==> config.mk <==
export PLATFORM = asap7
export DESIGN_NAME = id_ex_control_stage
export DESIGN_NICKNAME = d
export VERILOG_FILES = /design/src/rtl/id_ex_control_stage_pkg.sv /design/src/rtl/id_ex_control_stage_main_control_decoder.sv /design/src/rtl/id_ex_control_stage.sv
export SDC_FILE = /design/constraint.sdc
export NUM_CORES = 1
export LEC_CHECK = 0
export ABC_AREA = 1
export BUFFER_PORTS_ARGS = -buffer_cell BUFx4_ASAP7_75t_R
export CORE_MARGIN = 1.2
export CORE_UTILIZATION = 53
export CORNER = TC
export DETAILED_ROUTE_END_ITERATION = 12
export PLACE_DENSITY = 0.93
export RECOVER_POWER = 50
export SLEW_MARGIN = 10
export SYNTH_ARGS = -nofsm -noshare
export SYNTH_HDL_FRONTEND = slang
export SYNTH_SLANG_ARGS = --single-unit
==> constraint.sdc <==
# times in ps, capacitances in fF
create_clock -name clk -period 464 [get_ports clk]
set_clock_uncertainty 20 [all_clocks]
set_input_delay 23.2 -clock clk [delete_from_list [all_inputs] [get_ports clk]]
set_output_delay 23.2 -clock clk [all_outputs]
set_load 5 [all_outputs]
==> src/rtl/id_ex_control_stage_pkg.sv <==
// Shared decode types and constants for the ID/EX control stage.
// Holds opcodes, ALUOp/Funct encodings and the control bundle struct.
package id_ex_control_stage_pkg;

    localparam logic [6:0] OP_R      = 7'b0110011;
    localparam logic [6:0] OP_I_ALU  = 7'b0010011;
    localparam logic [6:0] OP_LOAD   = 7'b0000011;
    localparam logic [6:0] OP_STORE  = 7'b0100011;
    localparam logic [6:0] OP_BRANCH = 7'b1100011;

    typedef enum logic [1:0] {
        ALUOP_ADD    = 2'b00,
        ALUOP_BRANCH = 2'b01,
        ALUOP_FUNCT  = 2'b10
    } alu_op_e;

    localparam logic [3:0] FUNCT_ADD = 4'b0000;
    localparam logic [3:0] FUNCT_SLL = 4'b0001;
    localparam logic [3:0] FUNCT_SUB = 4'b1000;
    localparam logic [3:0] FUNCT_AND = 4'b0111;
    localparam logic [3:0] FUNCT_OR  = 4'b0110;

    typedef struct packed {
        alu_op_e    alu_op;
        logic [3:0] funct;
        logic       reg_write;
        logic       mem_read;
        logic       mem_write;
        logic       mem_to_reg;
        logic       alu_src;
        logic       branch;
    } ctrl_t;

    localparam ctrl_t CTRL_BUBBLE = '{
        alu_op:     ALUOP_ADD,
        funct:      4'b0000,
        reg_write:  1'b0,
        mem_read:   1'b0,
        mem_write:  1'b0,
        mem_to_reg: 1'b0,
        alu_src:    1'b0,
        branch:     1'b0
    };

    // Only formats that actually read rs2 may create an rs2 load-use hazard.
    function automatic logic uses_rs2(input logic [6:0] opcode);
        return (opcode == OP_R) || (opcode == OP_STORE) ||
               (opcode == OP_BRANCH);
    endfunction

endpackage

==> src/rtl/id_ex_control_stage_main_control_decoder.sv <==
// Combinational main control decoder: opcode/funct fields to bundle.
// Flags encodings the EX stage cannot execute as illegal.
module main_control_decoder
    import id_ex_control_stage_pkg::*;
(
    input  logic [6:0] opcode,
    input  logic [2:0] funct3,
    input  logic       bit30,
    output ctrl_t      ctrl,
    output logic       illegal
);

    logic [3:0] rfunct;

    assign rfunct = {bit30, funct3};

    always_comb begin
        ctrl    = CTRL_BUBBLE;
        illegal = 1'b0;
        unique case (opcode)
            OP_R: begin
                ctrl.alu_op    = ALUOP_FUNCT;
                ctrl.funct     = rfunct;
                ctrl.reg_write = 1'b1;
                unique case (rfunct)
                    FUNCT_ADD, FUNCT_SUB, FUNCT_AND, FUNCT_OR: ;
                    default: illegal = 1'b1;
                endcase
            end
            OP_I_ALU: begin
                ctrl.alu_op    = ALUOP_ADD;
                ctrl.alu_src   = 1'b1;
                ctrl.reg_write = 1'b1;
                // bit30 is immediate data here, so it never reaches Funct
                unique case (funct3)
                    3'b000:  ctrl.funct = FUNCT_ADD;
                    3'b001:  ctrl.funct = FUNCT_SLL;
                    default: illegal = 1'b1;
                endcase
            end
            OP_LOAD: begin
                ctrl.alu_op     = ALUOP_ADD;
                ctrl.funct      = FUNCT_ADD;
                ctrl.alu_src    = 1'b1;
                ctrl.mem_read   = 1'b1;
                ctrl.mem_to_reg = 1'b1;
                ctrl.reg_write  = 1'b1;
            end
            OP_STORE: begin
                ctrl.alu_op    = ALUOP_ADD;
                ctrl.funct     = FUNCT_ADD;
                ctrl.alu_src   = 1'b1;
                ctrl.mem_write = 1'b1;
            end
            OP_BRANCH: begin
                ctrl.alu_op = ALUOP_BRANCH;
                ctrl.funct  = rfunct;
                ctrl.branch = 1'b1;
            end
            default: illegal = 1'b1;
        endcase
    end

endmodule

==> src/rtl/id_ex_control_stage.sv <==
// ID/EX control register with load-use stall and flush handling.
// Optional ILLEGAL_TRAP_EN adds the ex_illegal output.
module id_ex_control_stage
    import id_ex_control_stage_pkg::*;
#(
    parameter int XLEN_IDX = 5
) (
    input  logic                clk,
    input  logic                reset,
    input  logic                id_valid,
    input  logic [31:0]         id_instr,
    input  logic                flush,
    output logic                stall_out,
    output logic                ex_valid,
    output logic [1:0]          ex_ALUOp,
    output logic [3:0]          ex_Funct,
    output logic                ex_RegWrite,
    output logic                ex_MemRead,
    output logic                ex_MemWrite,
    output logic                ex_MemtoReg,
    output logic                ex_ALUSrc,
    output logic                ex_Branch,
    output logic [XLEN_IDX-1:0] ex_rs1,
    output logic [XLEN_IDX-1:0] ex_rs2,
    output logic [XLEN_IDX-1:0] ex_rd
`ifdef ILLEGAL_TRAP_EN
    ,
    output logic                ex_illegal
`endif
);

    ctrl_t               dec_ctrl;
    logic                dec_illegal;
    ctrl_t               ctrl_q;
    logic [XLEN_IDX-1:0] rs1;
    logic [XLEN_IDX-1:0] rs2;
    logic [XLEN_IDX-1:0] rd;
    logic                rs1_hit;
    logic                rs2_hit;
    logic                load_in_ex;
    logic                bubble;
    logic                unused_bits;

    assign rs1 = XLEN_IDX'(id_instr[19:15]);
    assign rs2 = XLEN_IDX'(id_instr[24:20]);
    assign rd  = XLEN_IDX'(id_instr[11:7]);

    assign unused_bits = ^{id_instr[31], id_instr[29:25]};

    main_control_decoder u_dec (
        .opcode  (id_instr[6:0]),
        .funct3  (id_instr[14:12]),
        .bit30   (id_instr[30]),
        .ctrl    (dec_ctrl),
        .illegal (dec_illegal)
    );

    assign load_in_ex = ex_valid && ctrl_q.mem_read && (ex_rd != '0);
    assign rs1_hit    = (ex_rd == rs1);
    assign rs2_hit    = (ex_rd == rs2) && uses_rs2(id_instr[6:0]);

    // A flush discards the consumer, so it can never be the cause of a stall.
    assign stall_out = load_in_ex && id_valid && !flush &&
                       (rs1_hit || rs2_hit);

    assign bubble = flush || stall_out || !id_valid || dec_illegal;

    always_ff @(posedge clk) begin
        if (!reset) begin
            ex_valid <= 1'b0;
            ctrl_q   <= CTRL_BUBBLE;
            ex_rs1   <= '0;
            ex_rs2   <= '0;
            ex_rd    <= '0;
        end else begin
            ex_rs1 <= rs1;
            ex_rs2 <= rs2;
            ex_rd  <= rd;
            if (bubble) begin
                ex_valid <= 1'b0;
                ctrl_q   <= CTRL_BUBBLE;
            end else begin
                ex_valid <= 1'b1;
                ctrl_q   <= dec_ctrl;
            end
        end
    end

`ifdef ILLEGAL_TRAP_EN
    always_ff @(posedge clk) begin
        if (!reset) begin
            ex_illegal <= 1'b0;
        end else begin
            ex_illegal <= dec_illegal && id_valid && !flush && !stall_out;
        end
    end
`endif

    assign ex_ALUOp    = ctrl_q.alu_op;
    assign ex_Funct    = ctrl_q.funct;
    assign ex_RegWrite = ctrl_q.reg_write;
    assign ex_MemRead  = ctrl_q.mem_read;
    assign ex_MemWrite = ctrl_q.mem_write;
    assign ex_MemtoReg = ctrl_q.mem_to_reg;
    assign ex_ALUSrc   = ctrl_q.alu_src;
    assign ex_Branch   = ctrl_q.branch;

endmodule

# After elaboration in Yosys (flattened, before gate mapping)

Cells that the tools add are included.
W data, S select, Z words.

Register bits: 27
Memories kept: 0
Output and inout port bits: 29
ROM bits: 0
Logic and storage cells: 57
RAM bits: 0
Bits in latches: 0

Bitwise logic cells: 1
Add/subtract/negate cells: 0
Shift-type cells: 0
$mul: 0
Magnitude comparators: 0
Div/mod/pow operators: 0
Mux-type cells: 11
Eq/ne operators: 11
Reductions and logical operators: 23

Operators by type and width:

| kind                 | number |
|---|---|
| $pmux W6 S3          | 1 |
| $eq A7 B6 Y1 const B | 2 |
| $eq A5 B5 Y1         | 2 |
| $mux W1              | 9 |
| $reduce_or A3 Y1     | 3 |
| $eq A4 B3 Y1 const B | 2 |
| $eq A7 B2 Y1 const B | 1 |
| $eq A7 B5 Y1 const B | 1 |
| $eq A7 B7 Y1 const B | 1 |
| $logic_and A1 B1 Y1  | 6 |
| $logic_or A1 B1 Y1   | 6 |
| $reduce_bool A5 Y1   | 1 |
| $eq A4 B4 Y1 const B | 1 |
| $logic_not A4 Y1     | 1 |
| $reduce_or A2 Y1     | 2 |
| $reduce_or A4 Y1     | 1 |
| $eq A3 B1 Y1 const B | 1 |
| $logic_not A3 Y1     | 1 |
| $pmux W1 S3          | 1 |
| $logic_not A1 Y1     | 2 |
| $not A1 Y1           | 1 |

# Longest topological paths before layout

Depth after elaboration: 10
Depth in mapped cells: 9
Depth with buffers taken out: 8

# Cells and area by module

From an unflattened synthesis, not the netlist that was laid out.

Cells, all modules: 176
Area total of the unflattened synthesis: 23.036 µm²

Modules (own cells, without submodules):

| module               | times used | area each (µm²) | seq. area each (µm²) | cells an instance |
|---|---|---|---|---|
| id_ex_control_stage  | 1          | 18.750          | 8.165                | 134 |
| main_control_decoder | 1          | 4.287           | 0.000                | 42 |

# Least setup slack after synthesis

OpenSTA, ideal clock, no wires.

Kind: flip-flop to flip-flop
Start point: register ex_rd[1]
End point: register ctrl_q (netlist bit ex_ALUSrc)
Slack: 197.5 ps
Arrival time: 225.5 ps
Cell stages (with the launch flop): 8
Library setup time: 21.0 ps
Buffers on the path: 1
Data required time: 423.0 ps
Cell sequence: DFFHQNx1 > INVx2 > OR3x1 > OR3x1 > NAND2x1 > OAI21x1 > BUFx12f > NOR3x1

Cells in the longest elaborated chain, start to end: 9

Ends and longest elaborated chain:

| item                                | RTL line                  | text |
|---|---|---|
| start, declared                     | id_ex_control_stage.sv:25 | `output logic [XLEN_IDX-1:0] ex_rd` |
| start signal, assigned              | id_ex_control_stage.sv:78 | `ex_rd <= rd;` |
| $reduce_bool A5 Y1                  | id_ex_control_stage.sv:58 | `assign load_in_ex = ex_valid && ctrl_q.mem_read && (ex_rd != '0);` |
| $logic_and A1 B1 Y1                 | id_ex_control_stage.sv:58 |  |
| $logic_and A1 B1 Y1 (2 in a row)    | id_ex_control_stage.sv:63 | `assign stall_out = load_in_ex && id_valid && !flush &&` |
| $logic_and A1 B1 Y1 *               | id_ex_control_stage.sv:63 |  |
| $logic_or A1 B1 Y1 * (3 in a row)   | id_ex_control_stage.sv:66 | `assign bubble = flush \|\| stall_out \|\| !id_valid \|\| dec_illegal;` |
| $reduce_or A2 Y1 (no source line) * | --                        |  |
| end signal, assigned                | id_ex_control_stage.sv:84 | `ctrl_q <= dec_ctrl;` |
| end, declared                       | id_ex_control_stage.sv:34 | `ctrl_t ctrl_q;` |

Every way passes the cells marked *; elsewhere a longest branch is shown, timed or not.
A chain may end at the register's enable or synchronous reset.

# Worst setup path after layout

Start point: register ex_rd[3]
End point: register ctrl_q (netlist bit ex_MemWrite)

Same word-level chain as after synthesis.

==> impl_metrics.env <==
export IMPL_h_tree_depth=1
export IMPL_setup_violations=0
export IMPL_ctsLongestPathBuffers=2
export IMPL_dr_wl_m4_um=45
export IMPL_intPower_mw=0.107
export IMPL_fin_crit_ps=339
export IMPL_io_pins=65
export IMPL_layout_common_cells="BUFx2, BUFx4, INVx1, DFFHQNx1, AND2x2"
export IMPL_peakVddDrop_uv=2220
export IMPL_required_ps=493
export IMPL_synth_top_area_share_pct=39.6
export IMPL_cts_buffers=3
export IMPL_p_leak_nw=27.6
export IMPL_yosysWarnings=1
export IMPL_swShare_pct=27.3
export IMPL_clockPowerShare_pct=25.6
export IMPL_end_kind="register"
export IMPL_initial_core_util_pct=55.3
export IMPL_clockRootBuffer="BUFx2"
export IMPL_cap_violations=0
export IMPL_cts_tree="built"
export IMPL_post_route_period_util_pct=73.1
export IMPL_fp_dieH_um=8.52
export IMPL_relSlewSlack_pct=30.3
export IMPL_p_seq_share_pct=48.3
export IMPL_timing_hold_violations_final=0
export IMPL_finalNetCount=295
export IMPL_status="finished, final reports clean"
export IMPL_ys_flop_type="DFFHQNx1"
export IMPL_ant_nets=0
export IMPL_syn_avg_cell_area_um2=0.136
export IMPL_yosysTopAreaCell="DFFHQNx1"
export IMPL_rsz0062_at_grt="no"
export IMPL_grt_max_degree=17
export IMPL_hpwl_um=304
export IMPL_total_power_mw=0.147
export IMPL_die_width_um=8.52
export IMPL_syn_instance_count=146
export IMPL_final_common_cell="BUFx2"
export IMPL_synth_cell_types=25
export IMPL_cp_arrival_ps=368
export IMPL_whs_ps=3.75
export IMPL_start_kind="register"
export IMPL_path_cells="XOR2x2 > NAND2x1 > NOR3x1 > AOI21x1 > OAI21x1 > NOR3x1"
export IMPL_path_buf_inv=0
export IMPL_hp_class="input pin to register"
export IMPL_rows=22
export IMPL_grt_pass1_wl_um=825
export IMPL_critPathMaxFanout=12
export IMPL_port_buffers=58
export IMPL_antenna_cells=0
export IMPL_gp_congestion=0.485
export IMPL_clk_latency_ps=53
export IMPL_numClockSinks=27
export IMPL_worst_path_max_delay_cell="OAI21x1"
export IMPL_p_sw_mw=0.0401
export IMPL_fin_tns_setup_ps=0
export IMPL_cellPowerDensity_nw_per_um2=4760
export IMPL_top_layer="M5"
export IMPL_dp_cells=244
export IMPL_drt_m2_wl_um=156
export IMPL_clk_pin_slew_ps=50
export IMPL_grt_use_total_pct=9.63
export IMPL_overflow=0
export IMPL_avgViaCountPerCell=5.40
export IMPL_rrSetupSlack_ps=125
export IMPL_combPwrFrac_pct=26.1
export IMPL_dr_wl_m3_um=302
export IMPL_drtPass1Iterations=2
export IMPL_drtIter0Drc=11
export IMPL_grt_pass1_vias=1686
export IMPL_critical_path_max_stage_delay_ps=101
export IMPL_place_ws_ps=147
export IMPL_drc=0
export IMPL_syn_area_um2=19.9
export IMPL_dieArea_um2=72.6
export IMPL_wl_um=541
export IMPL_stdcell_count=302
export IMPL_syn2layout_area_growth_pct=55.2
export IMPL_cp_top_family="compound AO/OA/AOI/OAI gates"
export IMPL_slew_viol_final=0
export IMPL_ctsResizeCount=0
export IMPL_ys_seq_elements=27
export IMPL_synth_fp_nets=182
export IMPL_core_area_um2=35.9
export IMPL_tightest_slew_ps=223
export IMPL_timing_fmax_ghz=2.95
export IMPL_yosys_top_cells_area="DFFHQNx1, NOR3x2, XOR2x2, AND2x2, INVx1"
export IMPL_final_area_um2=30.9
export IMPL_wl_per_cell_um=1.79
export IMPL_placed_cell_area_um2=26.5
export IMPL_cpMostUsedCell="NOR3x1"
export IMPL_synthArstFlopShare_pct=0
export IMPL_postCtsSetupBuffers=0
export IMPL_yosysSeqAreaShare_pct=39.6
export IMPL_worst_slack_ps=125
export IMPL_fin_util_pct=85.9
export IMPL_drive_gt1_share_pct=61.2
export IMPL_via_count=1631
export IMPL_critical_path_class="register to register"
## synth_stat cells (2+ instances only)
master and instances:
INVx1 31, DFFHQNx1 27, AND2x2 16, NAND2x1 13
NOR2x1 9, XOR2x2 9, NOR3x1 6, NOR3x2 5
AND3x1 3, INVx2 3, NAND2x2 3, OR3x1 3
AOI21x1 2, BUFx2 2, INVx3 2, NAND3x1 2
OAI21x1 2
## worst reg2reg max path, stage delays in order (launching register included)
cell and delay (ps):
DFFHQNx1 81, XOR2x2 46, NAND2x1 12, NOR3x1 18
AOI21x1 18, OAI21x1 102, NOR3x1 39
## power by group through the flow
stage | combinational [mW] | clock, mW | sequential [mW]
after global placement | 0.0291 | 0 | 0.0737
after CTS | 0.0370 | 0.0358 | 0.0707
final | 0.0384 | 0.0376 | 0.0709
after floorplan | 0.0170 | 0 | 0.0736
after detailed placement | 0.0295 | 0 | 0.0738
after global routing | 0.0396 | 0.0388 | 0.0710
## path summary, 6_finish.rpt
| path | start | end | cells after the start |
|---|---|---|---|
| worst max-delay path | ex_rd[3] | ex_MemWrite | 6 |
| worst min-delay path | id_instr[4] | ex_MemtoReg | 5 |
| worst max register to register | ex_rd[3] | ex_MemWrite | 6 |
| worst min register to register | ex_valid | ex_valid | 5 |
## per-layer routing
layer	vias to the layer above	global-route usage (%)
M1	646	-
M2	837	15.8
M3	106	23.3
M4	42	3.05
M5	0	4.05
M6	0	0
M7	-	0
## flip-flops by register name, indices dropped and copies added (netlist names)
name,count
ex_valid,1
ex_Branch,1
ex_ALUSrc,1
ex_rd,5
ex_RegWrite,1
ex_MemtoReg,1
ex_MemWrite,1
ex_Funct,4
ex_rs2,5
ex_ALUOp,2
ex_rs1,5
## final cells by class
class / instances / area, um^2
Tap cell: 44 / 1.28
Clock buffer: 4 / 0.423
Inverter: 36 / 1.68
Multi-Input combinational cell: 79 / 9.77
Timing Repair Buffer: 112 / 9.83
Fill cell: 119 / 5.07
Sequential cell: 27 / 7.87
## repair_timing
| item | in CTS | in global routing |
|---|---|---|
| endpoints found under the hold margin | 23 | 4 |
| hold buffers | 53 | 1 |
| endpoints found under the setup margin | 0 | 0 |
## kinds of logic after synthesis
kind of cell / share of synthesized area [%]
simple gates: 37.3
buf+inv: 11.2
compound gates: 3.74
flops: 39.6
xor+xnor: 8.07
(Power assumes the default switching activity.)
